[src/rtl/stream_packet_arbiter.sv]
// Packet-level round-robin arbiter sharing one narrow stream sink between N_REQ requesters.
// Optional per-grant beat limit with forced last and trunc_o pulse: define STREAM_ARB_BEAT_LIMIT_EN.
module stream_packet_arbiter #(
    parameter int T_DATA_WIDTH = 1,
    parameter int N_REQ        = 2,
    parameter int ID_WIDTH     = $clog2(N_REQ),
    parameter int MAX_BEATS    = 16
) (
    input  logic                    clk,
    input  logic                    rst_n,
    input  logic [T_DATA_WIDTH-1:0] s_data_i [N_REQ],
    input  logic [N_REQ-1:0]        s_last_i,
    input  logic [N_REQ-1:0]        s_valid_i,
    output logic [N_REQ-1:0]        s_ready_o,
    output logic [T_DATA_WIDTH-1:0] m_data_o,
    output logic                    m_last_o,
    output logic                    m_valid_o,
    input  logic                    m_ready_i,
    output logic [ID_WIDTH-1:0]     m_id_o,
    output logic                    busy_o
`ifdef STREAM_ARB_BEAT_LIMIT_EN
    ,
    output logic                    trunc_o
`endif
);

    typedef enum logic {IDLE, GRANT} state_t;

    localparam logic [ID_WIDTH:0]   NREQ_W  = (ID_WIDTH+1)'(N_REQ);
    localparam logic [ID_WIDTH-1:0] PTR_RST = ID_WIDTH'(N_REQ-1);

    if (N_REQ < 2 || N_REQ > 16 || MAX_BEATS < 1) begin : g_param_check
        $error("stream_packet_arbiter: N_REQ must be 2..16 and MAX_BEATS >= 1");
    end

    state_t              state_q, state_d;
    logic [ID_WIDTH-1:0] grant_q, grant_d;
    logic [ID_WIDTH-1:0] ptr_q, ptr_d;
    logic                started_q, started_d;
    logic [ID_WIDTH:0]   pick_idle, pick_ho;
    logic                g_valid, g_last, hs, at_limit;

    // Returns {found, index} of the first request searching upward from base+1 with wrap.
    function automatic logic [ID_WIDTH:0] rr_pick(input logic [ID_WIDTH-1:0] base,
                                                  input logic [N_REQ-1:0]    req);
        logic [ID_WIDTH:0]   idx;
        logic                found;
        logic [ID_WIDTH-1:0] win;
        found = 1'b0;
        win   = '0;
        for (int i = N_REQ; i >= 1; i--) begin
            idx = {1'b0, base} + (ID_WIDTH+1)'(i);
            if (idx >= NREQ_W) idx = idx - NREQ_W;
            if (req[idx[ID_WIDTH-1:0]]) begin
                found = 1'b1;
                win   = idx[ID_WIDTH-1:0];
            end
        end
        return {found, win};
    endfunction

    assign pick_idle = rr_pick(ptr_q, s_valid_i);
    assign pick_ho   = rr_pick(grant_q, s_valid_i);
    assign g_valid   = s_valid_i[grant_q];
    assign g_last    = s_last_i[grant_q] | at_limit;
    assign hs        = (state_q == GRANT) && g_valid && m_ready_i;
    assign m_id_o    = grant_q;

    always_ff @(posedge clk) begin
        if (!rst_n) begin
            state_q   <= IDLE;
            grant_q   <= '0;
            ptr_q     <= PTR_RST;
            started_q <= 1'b0;
        end else begin
            state_q   <= state_d;
            grant_q   <= grant_d;
            ptr_q     <= ptr_d;
            started_q <= started_d;
        end
    end

    always_comb begin
        state_d   = state_q;
        grant_d   = grant_q;
        ptr_d     = ptr_q;
        started_d = started_q;
        s_ready_o = '0;
        m_data_o  = '0;
        m_last_o  = 1'b0;
        m_valid_o = 1'b0;
        busy_o    = 1'b0;
        case (state_q)
            IDLE: begin
                if (pick_idle[ID_WIDTH]) begin
                    grant_d   = pick_idle[ID_WIDTH-1:0];
                    started_d = 1'b0;
                    state_d   = GRANT;
                end
            end
            GRANT: begin
                busy_o             = 1'b1;
                m_valid_o          = g_valid;
                m_last_o           = g_last;
                m_data_o           = s_data_i[grant_q];
                s_ready_o[grant_q] = m_ready_i;
                if (hs) begin
                    if (g_last) begin
                        ptr_d     = grant_q;
                        started_d = 1'b0;
                        if (pick_ho[ID_WIDTH]) grant_d = pick_ho[ID_WIDTH-1:0];
                        else                   state_d = IDLE;
                    end else begin
                        started_d = 1'b1;
                    end
                end else if (!g_valid && !started_q) begin
                    // A finisher re-granted with nothing queued releases before its packet starts,
                    // so an idle requester cannot lock out the others.
                    state_d = IDLE;
                end
            end
            default: state_d = IDLE;
        endcase
    end

`ifdef STREAM_ARB_BEAT_LIMIT_EN
    localparam int CNT_W = $clog2(MAX_BEATS+1);

    logic [CNT_W-1:0] cnt_q;
    logic             trunc_q;

    assign at_limit = (state_q == GRANT) && (cnt_q == CNT_W'(MAX_BEATS-1));
    assign trunc_o  = trunc_q;

    always_ff @(posedge clk) begin
        if (!rst_n) begin
            cnt_q   <= '0;
            trunc_q <= 1'b0;
        end else begin
            trunc_q <= hs && at_limit && !s_last_i[grant_q];
            if (hs && !g_last)               cnt_q <= cnt_q + 1'b1;
            else if (hs || state_q == IDLE)  cnt_q <= '0;
        end
    end
`else
    assign at_limit = 1'b0;
`endif

endmodule
[config.mk]
export PLATFORM = ihp-sg13g2
export DESIGN_NAME = stream_packet_arbiter
export DESIGN_NICKNAME = d
export VERILOG_FILES = /design/src/rtl/stream_packet_arbiter.sv
export SDC_FILE = /design/constraint.sdc
export NUM_CORES = 1
export LEC_CHECK = 0
export ABC_AREA = 1
export BUFFER_PORTS_ARGS = -buffer_cell sg13g2_buf_1
export CAP_MARGIN = 20
export CORE_AREA = 22 22 85 88
export DETAILED_ROUTE_END_ITERATION = 12
export DIE_AREA = 0 0 107 110
export GPL_ROUTABILITY_DRIVEN = 1
export PLACE_DENSITY_LB_ADDON = 0.2
export SYNTH_ARGS = -nofsm -noshare
export SYNTH_HDL_FRONTEND = slang
export SYNTH_SLANG_ARGS = --single-unit
export TNS_END_PERCENT = 50
[constraint.sdc]
create_clock -name clk -period 2.25 [get_ports clk]
set_input_delay 0.225 -clock clk [delete_from_list [all_inputs] [get_ports clk]]
set_output_delay 0.225 -clock clk [all_outputs]
set_load 0.005 [all_outputs]
### Word level (Yosys, flattened, before mapping)

Cells that the tools add are included.

* bits in registers: 4
* logic and storage cells: 88
* input port bits: 9
* output and inout port bits: 7

* bitwise logic cells: 3
* add/sub/neg operators: 8
* reductions and logical operators: 9
* mux-type cells: 49
* magnitude comparators: 11
* equal/unequal tests: 4

Operator list (number)
* 2-to-1 mux 1 bit: 44
* greater-or-equal comparator 2 bit, second input constant: 5
* < comparator 1 x 2 -> 1 bit, second input constant: 5
* inequality test 2 x 1 -> 1 bit, second input constant: 3
* one-hot mux 1 bit (2 select lines): 3
* adder 1 x 1 -> 2 bit, second input constant: 2
* adder 1 x 2 -> 2 bit, second input constant: 2
* logical AND 1 bit: 4
* AND reduction 4 bit: 1
* subtractor 1 bit, second input constant: 4
* AND reduction 3 bit: 1
* AND 2 bit: 1
* zero test 1 bit: 2
* 2-to-1 mux 2 bit: 1
* inequality test 2 bit, second input constant: 1
* NOT 1 -> 2 bit: 1
* AND reduction 2 bit: 1
* demux 1 bit (select 1 bit): 1
* greater-or-equal comparator 1 bit, second input constant: 1
* NOT 1 bit: 1

### Depth between registers and ports, before layout

Gate-level depths: netlist of run 1.

* depth after elaboration: 11
* mapped depth: 8
* mapped depth without buffers: 8

### Worst setup path after synthesis of run 1

OpenSTA, ideal clock, no wires.

* kind: register -> register
* from: reg grant_q, in the netlist m_id_o
* to: reg grant_q, in the netlist m_id_o
* required time: 2.131 ns
* cell stages (with the launch flop): 8
* clock period less this slack: 0.825 ns
* setup slack: 1.425 ns
* arrival: 0.706 ns
* library setup time: 0.119 ns
* buffers on the path: 0
* cell sequence: dfrbpq_1 nand2_1 nand2_2 nand3_1 nand2_2 nand2_2 nand2_1 nor2b_2

* word-level cells in the longest chain between the ends: 11
* elaborated cells between the ends (all ways): 30
* those cells by class: 4 x add/sub; 2 x order compare; 3 x eq/ne; 18 x mux; 3 x reduce/logical

Ends and longest elaborated chain
* from (decl): line 37 `logic [ID_WIDTH-1:0] grant_q, grant_d;`
* from (signal assigned): line 77 `grant_q <= grant_d;`
* adder 1 x 2 -> 2 bit: line 52 `idx = {1'b0, base} + (ID_WIDTH+1)'(i);`
* greater-or-equal comparator 2 bit or subtractor 1 bit (tied branches): line 53 `if (idx >= NREQ_W) idx = idx - NREQ_W;`
* 2-to-1 mux 1 bit: line 53
* 2-to-1 mux 1 bit (implied by the code) (2 in series): line 54 `if (req[idx[ID_WIDTH-1:0]]) begin`
* 2-to-1 mux 1 bit (2 in series): line 54
* 2-to-1 mux 1 bit: line 111 `if (pick_ho[ID_WIDTH]) grant_d = pick_ho[ID_WIDTH-1:0];`
* 2-to-1 mux 1 bit: line 108 `if (g_last) begin`
* 2-to-1 mux 1 bit: line 107 `if (hs) begin`
* one-hot mux 1 bit (2 select lines): line 93 `case (state_q)`

Parallel ways exist; a longest one is shown, timed or not. The select of a mux whose other input is x is not followed.
A chain may end at the register's enable or synchronous reset.

### Final worst setup path of run 1

* from: reg grant_q, in the netlist m_id_o
* to: out m_last_o

* word-level cells in the longest chain between the ends: 3

Ends and longest elaborated chain
* 2-to-1 mux 1 bit (implied by the code) (2 in series): line 65 `assign g_last = s_last_i[grant_q] | at_limit;`
* 2-to-1 mux 1 bit: line 93
* to (decl): line 16 `output logic m_last_o,`

Every way passes these cells. The select of a mux whose other input is x is not followed.

==> impl_metrics.env, run 1 <==
export IMPL_detail_route_wl_per_cell_um=19.7
export IMPL_h_tree_depth=1
export IMPL_dpl_cell_area_um2=691
export IMPL_holdBufCountCts=0
export IMPL_tightest_slew_ns=0.174
export IMPL_wl_metal3_um=667
export IMPL_slew_viol_final=0
export IMPL_layout_common_cells="buf_1 (16), nand2_1 (10), inv_1 (8), o21ai_1 (5), nand3_1 (5)"
export IMPL_cts_tree="done"
export IMPL_vias=335
export IMPL_drtIter0Drc=25
export IMPL_reg2reg_from="m_id_o"
export IMPL_max_cap_violations=0
export IMPL_period_needed_ns=1.06
export IMPL_antenna_found_initial=0
export IMPL_post_route_period_util_pct=47.2
export IMPL_status="finished, final reports clean"
export IMPL_p_leak_nw=207
export IMPL_finClkSkew_ns=0.000145
export IMPL_cts_num_sinks=4
export IMPL_rrSetupSlack_ns=1.35
export IMPL_finalWorstSetupSlack_ns=1.19
export IMPL_setup_tns_ns=0
export IMPL_drv_fanout=0
export IMPL_io_pins=16
export IMPL_worst_setup_path_start_kind="flip-flop"
export IMPL_syn2layout_area_growth_pct=29.8
export IMPL_fin_nets=81
export IMPL_crit_path_top_delay_cell="dfrbpq_1"
export IMPL_wl_metal2_um=695
export IMPL_clk_path_buf_depth=2
export IMPL_slowest_delay_ns=0.26
export IMPL_clockRootBuffer="buf_2"
export IMPL_drive_gt1_share_pct=12.9
export IMPL_synth_seq_cells=4
export IMPL_pre_cts_slack_ns=1.31
export IMPL_p_sw_uw=47.1
export IMPL_worstSetupPathType="flip-flop to output port"
export IMPL_max_slew_margin_rel_pct=93.0
export IMPL_holdPathStages=3
export IMPL_dp_hpwl_um=1220
export IMPL_cp_required_ns=2.03
export IMPL_fp_coreArea_mm2=0.00404
export IMPL_grt_max_degree=7
export IMPL_synth_area_um2=553
export IMPL_clk_pin_slew_ns=0.03
export IMPL_grt_overflow_total=0
export IMPL_route_metal4_wl_um=16
export IMPL_gp_congestion=0.477
export IMPL_hold_ws_ns=0.277
export IMPL_clock_fmax_mhz=943
export IMPL_post_cts_resized=0
export IMPL_comb_power_share_pct=22.3
export IMPL_diodes=0
export IMPL_netlist_instances=48
export IMPL_p_int_uw=144
export IMPL_vdd_ir_drop_max_uv=1020
export IMPL_dieHeight_um=110
export IMPL_port_buffers=15
export IMPL_crit_chain="nand2_1, o21ai_1, inv_1, nor2_1, buf_1"
export IMPL_drtPass1Iterations=3
export IMPL_die_w_um=107
export IMPL_grt_pass1_wl_um=2200
export IMPL_reg2reg_depth=7
export IMPL_ys_warn_count=1
export IMPL_crit_arrival_ns=0.84
export IMPL_final_common_cell="buf_1"
export IMPL_grt_pass1_vias=371
export IMPL_synth_avg_cell_area_um2=11.5
export IMPL_finalHoldViolations=0
export IMPL_swShare_pct=24.6
export IMPL_ant_nets=0
export IMPL_clockPowerShare_pct=23.2
export IMPL_rsz0062_at_grt="false"
export IMPL_holdCritPathClass="primary input to flip-flop"
export IMPL_cts_buffers=3
export IMPL_drc=0
export IMPL_routed_wl_um=1380
export IMPL_rows=17
export IMPL_cts_setup_buffers=0
export IMPL_nWellTaps=0
export IMPL_crit_path_end_kind="output port"
export IMPL_synth_distinct_cells=14
export IMPL_insertion_delay_ns=0.14
export IMPL_viasPerCell=4.79
export IMPL_timing_rr_end="m_id_o"
export IMPL_min_to="m_id_o"
export IMPL_crit_fanout=6
export IMPL_grt_usage_pct=1.80
export IMPL_pwr_share_seq_pct=54.5
export IMPL_seq_area_frac_synth_pct=35.4
export IMPL_min_delay_start="rst_n"
export IMPL_die_area_mm2=0.0118
export IMPL_finalSetupViolCount=0
export IMPL_start_util_pct=13.7
export IMPL_power_density_mw_per_mm2=266
export IMPL_postLayoutCellArea_um2=719
==> kinds of logic after synthesis <==
logic type             share of synthesized area, %
buffers and inverters                          9.84
DFF                                            35.4
and+or+nand+nor                                40.3
other                                          1.31
AOI/OAI and AO/OA                              13.1
==> power by group through the flow <==
stage	sequential (mW)	combinational (mW)	clock, mW
2_1_floorplan	0.106	0.0262	0
3_3_place_gp	0.105	0.0441	0
3_5_place_dp	0.105	0.0434	0
4_1_cts	0.104	0.0437	0.0463
5_1_grt	0.105	0.0493	0.0491
6_report	0.104	0.0426	0.0445
==> per-layer routing <==
| layer | share of wire, % | vias to the layer above | track usage, % |
|---|---|---|---|
| Metal1 | - | 194 | - |
| Metal2 | 50 | 137 | 4.33 |
| Metal3 | 48 | 4 | 2.99 |
| Metal4 | 1.2 | 0 | 0 |
| Metal5 | 0 | - | 0 |
==> synth_stat cells <==
master	instances	area share, %
nand2b_1	1	1.6
inv_1	8	7.9
or2_1	1	1.6
dfrbpq_1	4	35
o21ai_1	5	8.2
a21oi_1	3	4.9
nand2_1	10	13
nor2_1	3	3.9
nand2_2	4	7.9
tiehi	1	1.3
inv_4	1	2.0
nor3_1	1	1.6
nand3_1	5	8.2
nor2b_2	1	2.3
==> final cells by class <==
cell class                      count  area [um^2]
Timing Repair Buffer               16          116
Clock buffer                        3         27.2
Multi-Input combinational cell     34          296
Fill cell                         312         3320
Inverter                            9         54.4
Sequential cell                     4          196
Tie cell                            4         29.0
==> worst max-delay path by stage <==
stage	from	end	slack, ns	cells past startpoint
after floorplan	m_id_o	m_id_o	1.43	7
after global placement	m_id_o	m_last_o	1.33	5
after detailed placement	s_valid_i[1]	m_id_o	1.31	8
after CTS	m_id_o	m_last_o	1.16	5
after global routing	m_id_o	m_last_o	1.11	5
final	m_id_o	m_last_o	1.19	5
==> flip-flops by register name, indices dropped and copies added (netlist names) <==
name	flops
ptr_q	1
m_id_o	1
state_q	1
started_q	1
==> through the flow <==
step / utilization, % / cells / total power, mW
after floorplan: - / 51 / 0.132
after global placement: 17.1 / 67 / 0.149
after detailed placement: 17.1 / 67 / 0.149
after CTS: 17.8 / 70 / 0.194
after global routing: 17.8 / 70 / 0.203
final: 17.8 / 70 / 0.191
==> critical path: cells and delay by family (launching register included) <==
kind | cells | cell delay, ns
AOI/OAI and AO/OA | 1 | 0.08
DFF | 1 | 0.26
and+or+nand+nor | 2 | 0.18
buffers and inverters | 2 | 0.19
Power figures use the tool's default switching activity.
==> run 2: changes to the inputs <==
==> constraint.sdc (replaced) <==
create_clock -name clk -period 1 [get_ports clk]
set_input_delay 0.1 -clock clk [delete_from_list [all_inputs] [get_ports clk]]
set_output_delay 0.1 -clock clk [all_outputs]
set_load 0.005 [all_outputs]
==> run 2 against run 1 <==
  * Critical path depth up 2
  * Clock power up 120%
  * Clock-buffer cell count unchanged
  * Via count up 0.30%
  * Sequential power up 130%
  * Clock skew up 0.0036 ns
  * Total power up 130%
  * Global-route usage about the same
  * Critical endpoint is now m_id_o
  * First-iteration DRC count down 48%
  * Critical path type is now flip-flop to flip-flop
  * Worst setup slack worse by 1.1 ns
==> impl_metrics.env, run 2 (same netlist as run 1, synthesis figures left out) <==
export IMPL_status="finished, final reports clean"
export IMPL_max_cap_violations=0
export IMPL_layout_common_cells="buf_1 (16), nand2_1 (10), inv_1 (8), o21ai_1 (5), nand3_1 (5)"
export IMPL_insertion_delay_ns=0.14
export IMPL_power_density_mw_per_mm2=599
export IMPL_finClkSkew_ns=0.00376
export IMPL_ant_nets=0
export IMPL_grt_overflow_total=0
export IMPL_clockRootBuffer="buf_2"
export IMPL_routed_wl_um=1400
export IMPL_dp_hpwl_um=1230
export IMPL_grt_pass1_vias=366
export IMPL_setup_tns_ns=0
export IMPL_holdBufCountCts=0
export IMPL_fillCellCount=319
export IMPL_holdCritPathClass="primary input to flip-flop"
export IMPL_die_w_um=107
export IMPL_worstSetupPathType="flip-flop to flip-flop"
export IMPL_cts_num_sinks=4
export IMPL_finalHoldViolations=0
export IMPL_drtPass1Iterations=3
export IMPL_io_pins=16
export IMPL_cts_tree="done"
export IMPL_viasPerCell=4.80
export IMPL_crit_fanout=6
export IMPL_syn2layout_area_growth_pct=30.2
export IMPL_dpl_cell_area_um2=691
export IMPL_max_slew_margin_rel_pct=92.4
export IMPL_clock_fmax_mhz=1160
export IMPL_cts_buffers=3
export IMPL_fin_nets=81
export IMPL_cpMostUsedCell="nand2_2"
export IMPL_crit_path_top_delay_cell="dfrbpq_2"
export IMPL_drtIter0Drc=13
export IMPL_drive_gt1_share_pct=14.3
export IMPL_crit_arrival_ns=0.89
export IMPL_rsz0062_at_grt="false"
export IMPL_final_common_cell="buf_1"
export IMPL_cp_required_ns=1.02
export IMPL_multi_input_area_um2=296
export IMPL_gp_congestion=0.473
export IMPL_post_route_period_util_pct=86.5
export IMPL_grt_pass1_wl_um=2240
export IMPL_worst_setup_path_start_kind="flip-flop"
export IMPL_die_area_mm2=0.0118
export IMPL_clk_path_buf_depth=2
export IMPL_vdd_ir_drop_max_uv=4130
export IMPL_port_buffers=15
export IMPL_drv_fanout=0
export IMPL_drc=0
export IMPL_tightest_slew_ns=0.190
export IMPL_clk_pin_slew_ns=0.03
export IMPL_regArea_um2=198
export IMPL_start_util_pct=13.7
export IMPL_grt_usage_pct=1.83
export IMPL_grt_max_degree=7
export IMPL_crit_chain="nand2_1, nand2_2, nand3_1, nand2_2, nand2_2, nand2_1, nor2b_2"
export IMPL_cts_setup_buffers=0
export IMPL_diodes=0
export IMPL_nWellTaps=0
export IMPL_dieHeight_um=110
export IMPL_detail_route_wl_per_cell_um=20.0
export IMPL_layout_cells_non_filler=70
export IMPL_vias=336
export IMPL_crit_path_end_kind="flip-flop"
export IMPL_antenna_found_initial=0
export IMPL_rows=17
export IMPL_slowest_delay_ns=0.22
export IMPL_postLayoutCellArea_um2=720
export IMPL_h_tree_depth=1
export IMPL_p_leak_nw=205
export IMPL_period_needed_ns=0.865
export IMPL_fp_coreArea_mm2=0.00404
export IMPL_finalSetupViolCount=0
export IMPL_post_place_cells=67
export IMPL_slew_viol_final=0
## run 2: changes by cell type in the layout (fill, tap and decap cells not counted)
cell | previous run | this run
dfrbpq_1 | 4 | 3
dfrbpq_2 | 0 | 1
## run 2: stage by stage
stage          util [%]  setup WS (ns)  hold WS [ns]  power, mW
2_1_floorplan         -          0.175         0.191      0.296
3_3_place_gp       17.1         0.0944         0.295      0.335
3_5_place_dp       17.1         0.0824         0.292      0.335
4_1_cts            17.8         0.0341         0.142      0.438
5_1_grt            17.8         0.0183         0.145      0.462
6_report           17.8          0.135         0.146      0.432
## run 2: metal layers
| layer | vias to the layer above | part of all wire [%] | GRT usage (%) | wire (um) |
|---|---|---|---|---|
| Metal1 | 194 | - | - | - |
| Metal2 | 142 | 48 | 3.80 | 669 |
| Metal3 | 0 | 52 | 3.54 | 729 |
| Metal4 | 0 | 0 | 0 | 0 |
| Metal5 | - | 0 | 0 | 0 |
## run 2: worst paths after layout
kind	from	endpoint	slack (ns)	depth (start not counted)
max	m_id_o	m_id_o	0.13	7
min	rst_n	m_id_o	0.15	3
max reg2reg	m_id_o	m_id_o	0.13	7
min reg2reg	started_q	started_q	0.30	2
## run 2: repair_timing
| action | in CTS | in global routing |
|---|---|---|
| hold endpoints to repair | 0 | 0 |
| resized for setup | 0 | 1 |
| endpoints found under the setup margin | 0 | 3 |
## run 2: report_power, final
part	switching, mW	internal [mW]
Combinational	0.0555	0.0399
Sequential	0.00950	0.227
Clock	0.0409	0.0585
## run 2: layout make-up
| type | instances | share of cell area [%] |
|---|---|---|
| tie | 4 | 4.03 |
| multi-input combinational | 34 | 41.1 |
| inverter | 9 | 7.56 |
| sequential | 4 | 27.5 |
| clock buffer | 3 | 3.78 |
| timing repair buffer | 16 | 16.1 |
## run 2: worst max-delay path, delay by kind of cell, from the launching register on
kind / cells / cell delay [ns]
flops: 1 / 0.22
simple gates: 7 / 0.52
==> run 3: changes to the inputs <==
--- a/config.mk
+++ b/config.mk
@@ -9,9 +9,11 @@
 export BUFFER_PORTS_ARGS = -buffer_cell sg13g2_buf_1
 export CAP_MARGIN = 20
 export CORE_AREA = 22 22 85 88
+export CTS_BUF_LIST = sg13g2_buf_16
 export DETAILED_ROUTE_END_ITERATION = 12
 export DIE_AREA = 0 0 107 110
 export GPL_ROUTABILITY_DRIVEN = 1
+export MAX_ROUTING_LAYER = Metal4
 export PLACE_DENSITY_LB_ADDON = 0.2
 export SYNTH_ARGS = -nofsm -noshare
 export SYNTH_HDL_FRONTEND = slang
==> run 3 against run 2 <==
  * Sequential cell count unchanged
  * First-iteration DRC count up 100%
  * Total power up 97%
  * Combinational power up 3.8%
  * Clock-buffer cell count unchanged
  * Non-clock buffer count up 1
  * Worst hold slack better by 0.025 ns
  * Largest power group is now the clock network
  * Worst setup slack worse by 0.031 ns
  * Critical path depth up 1
  * Via count up 0.89%
  * Utilization up 3.1 points
  * Die area unchanged
==> impl_metrics.env, run 3 (same netlist as run 1, synthesis figures left out) <==
export IMPL_clockPowerShare_pct=60.6
export IMPL_slew_viol_final=0
export IMPL_crit_chain="nand2_1, nand2_2, nand3_1, buf_4, nand2_2, nand2_2, nand2_1, nor2b_2"
export IMPL_critPathBufInv=1
export IMPL_swShare_pct=17.4
export IMPL_cts_buffers=3
export IMPL_rows=17
export IMPL_clockRootBuffer="buf_16"
export IMPL_reg2reg_from="m_id_o"
export IMPL_start_util_pct=13.7
export IMPL_drtPass1Iterations=3
export IMPL_finalHoldViolations=0
export IMPL_timing_rr_end="m_id_o"
export IMPL_h_tree_depth=1
export IMPL_holdPathStages=3
export IMPL_slowest_delay_ns=0.24
export IMPL_grt_usage_pct=2.53
export IMPL_p_int_uw=703
export IMPL_detail_route_wl_per_cell_um=20.0
export IMPL_cp_top_family="simple AND/OR/NAND/NOR gates"
export IMPL_final_common_cell="buf_1"
export IMPL_cpMostUsedCell="nand2_2"
export IMPL_power_density_mw_per_mm2=1010
export IMPL_drtIter0Drc=26
export IMPL_post_place_cells=67
export IMPL_nWellTaps=0
export IMPL_layout_cells_non_filler=71
export IMPL_layout_common_cells="buf_1 (16), nand2_1 (10), inv_1 (7), o21ai_1 (5), nand3_1 (5)"
export IMPL_rsz0062_at_grt="false"
export IMPL_postLayoutCellArea_um2=844
export IMPL_drv_fanout=0
export IMPL_fin_nets=82
export IMPL_dp_hpwl_um=1230
export IMPL_gp_congestion=0.580
export IMPL_worstSetupPathType="flip-flop to flip-flop"
export IMPL_finClkSkew_ns=0.000782
export IMPL_syn2layout_area_growth_pct=52.5
export IMPL_worst_setup_path_start_kind="flip-flop"
export IMPL_clk_pin_slew_ns=0.02
export IMPL_fp_coreArea_mm2=0.00404
export IMPL_min_delay_start="rst_n"
export IMPL_min_to="m_id_o"
export IMPL_insertion_delay_ns=0.12
export IMPL_crit_path_end_kind="flip-flop"
export IMPL_max_cap_violations=0
export IMPL_clock_fmax_mhz=1120
export IMPL_dieHeight_um=110
export IMPL_port_buffers=15
export IMPL_rrSetupSlack_ns=0.10
export IMPL_comb_power_share_pct=11.6
export IMPL_holdCritPathClass="primary input to flip-flop"
export IMPL_crit_fanout=6
export IMPL_crit_path_top_delay_cell="dfrbpq_1"
export IMPL_grt_overflow_total=0
export IMPL_cts_tree="done"
export IMPL_antenna_found_initial=0
export IMPL_grt_max_degree=7
export IMPL_clk_path_buf_depth=2
export IMPL_finalSetupViolCount=0
export IMPL_post_route_period_util_pct=89.6
export IMPL_routed_wl_um=1420
export IMPL_fillCellCount=307
export IMPL_pwr_share_seq_pct=27.7
export IMPL_crit_arrival_ns=0.89
export IMPL_io_pins=16
export IMPL_period_needed_ns=0.896
export IMPL_max_slew_margin_rel_pct=94.3
export IMPL_vdd_ir_drop_max_uv=4930
export IMPL_grt_pass1_vias=374
export IMPL_reg2reg_depth=8
export IMPL_die_area_mm2=0.0118
export IMPL_cp_required_ns=1.00
export IMPL_p_leak_nw=202
export IMPL_cts_num_sinks=4
export IMPL_p_sw_uw=148
export IMPL_tightest_slew_ns=0.143
export IMPL_setup_tns_ns=0
export IMPL_status="finished, final reports clean"
export IMPL_drive_gt1_share_pct=15.5
export IMPL_drc=0
export IMPL_vias=339
export IMPL_ant_nets=0
export IMPL_grt_pass1_wl_um=2240
export IMPL_viasPerCell=4.77
export IMPL_diodes=0
export IMPL_die_w_um=107
export IMPL_dpl_cell_area_um2=691
run 3: cell types whose count changed in the layout (fill, tap and decap cells not counted):
cell      change
buf_16        +3
buf_2         -3
buf_4         +1
dfrbpq_1      +1
dfrbpq_2      -1
inv_1         -1
inv_2         +1
run 3: worst max-delay path by stage:
stage / slack (ns) / from / depth (start not counted) / end
6_report: 0.10 / m_id_o / 8 / m_id_o
5_1_grt: 0.04 / m_id_o / 5 / m_last_o
4_1_cts: 0.07 / m_id_o / 5 / m_last_o
3_5_place_dp: 0.08 / m_id_o / 7 / m_id_o
3_3_place_gp: 0.09 / m_id_o / 7 / m_id_o
2_1_floorplan: 0.18 / m_id_o / 7 / m_id_o
run 3: cell type report:
| type | instances | area, um^2 | share of cell area, % |
|---|---|---|---|
| Clock buffer | 3 | 136 | 16.1 |
| Inverter | 9 | 56.2 | 6.67 |
| Multi-Input combinational cell | 34 | 296 | 35.1 |
| Sequential cell | 4 | 196 | 23.2 |
| Tie cell | 4 | 29.0 | 3.44 |
| Timing Repair Buffer | 17 | 131 | 15.5 |
run 3: repair_timing:
action / in CTS / in global routing
setup buffers: 0 / 1
hold buffers: 0 / 0
gates resized for setup: 0 / 1
endpoints found under the setup margin: 0 / 2
run 3: per-layer routing:
layer / track usage [%] / vias to the layer above / wire length (um) / part of all wire [%]
Metal1: - / 197 / - / -
Metal4: 0 / 0 / 0 / 0
Metal3: 3.44 / 0 / 716 / 51
Metal5: - / - / 0 / 0
Metal2: 3.88 / 142 / 700 / 49
run 3: worst register-to-register path, stage by stage (launching register included):
cell,delay (ns)
dfrbpq_1,0.24
nand2_1,0.09
nand2_2,0.05
nand3_1,0.09
buf_4,0.11
nand2_2,0.04
nand2_2,0.04
nand2_1,0.03
nor2b_2,0.09
run 3: power by group through the flow:
stage | combinational, mW | sequential (mW) | clock, mW
2_1_floorplan | 0.0589 | 0.238 | 0
3_3_place_gp | 0.0984 | 0.237 | 0
3_5_place_dp | 0.0976 | 0.237 | 0
4_1_cts | 0.0983 | 0.236 | 0.523
5_1_grt | 0.115 | 0.238 | 0.534
6_report | 0.0990 | 0.236 | 0.516
run 3: per-stage QoR:
stage	setup WS, ns	utilization [%]	total power, mW	hold WS, ns
floorplan	0.175	-	0.296	0.191
global placement	0.0944	17.1	0.335	0.295
detailed placement	0.0824	17.1	0.335	0.292
CTS	0.0702	20.5	0.857	0.170
global route	0.0414	20.9	0.887	0.180
finish	0.104	20.9	0.851	0.171
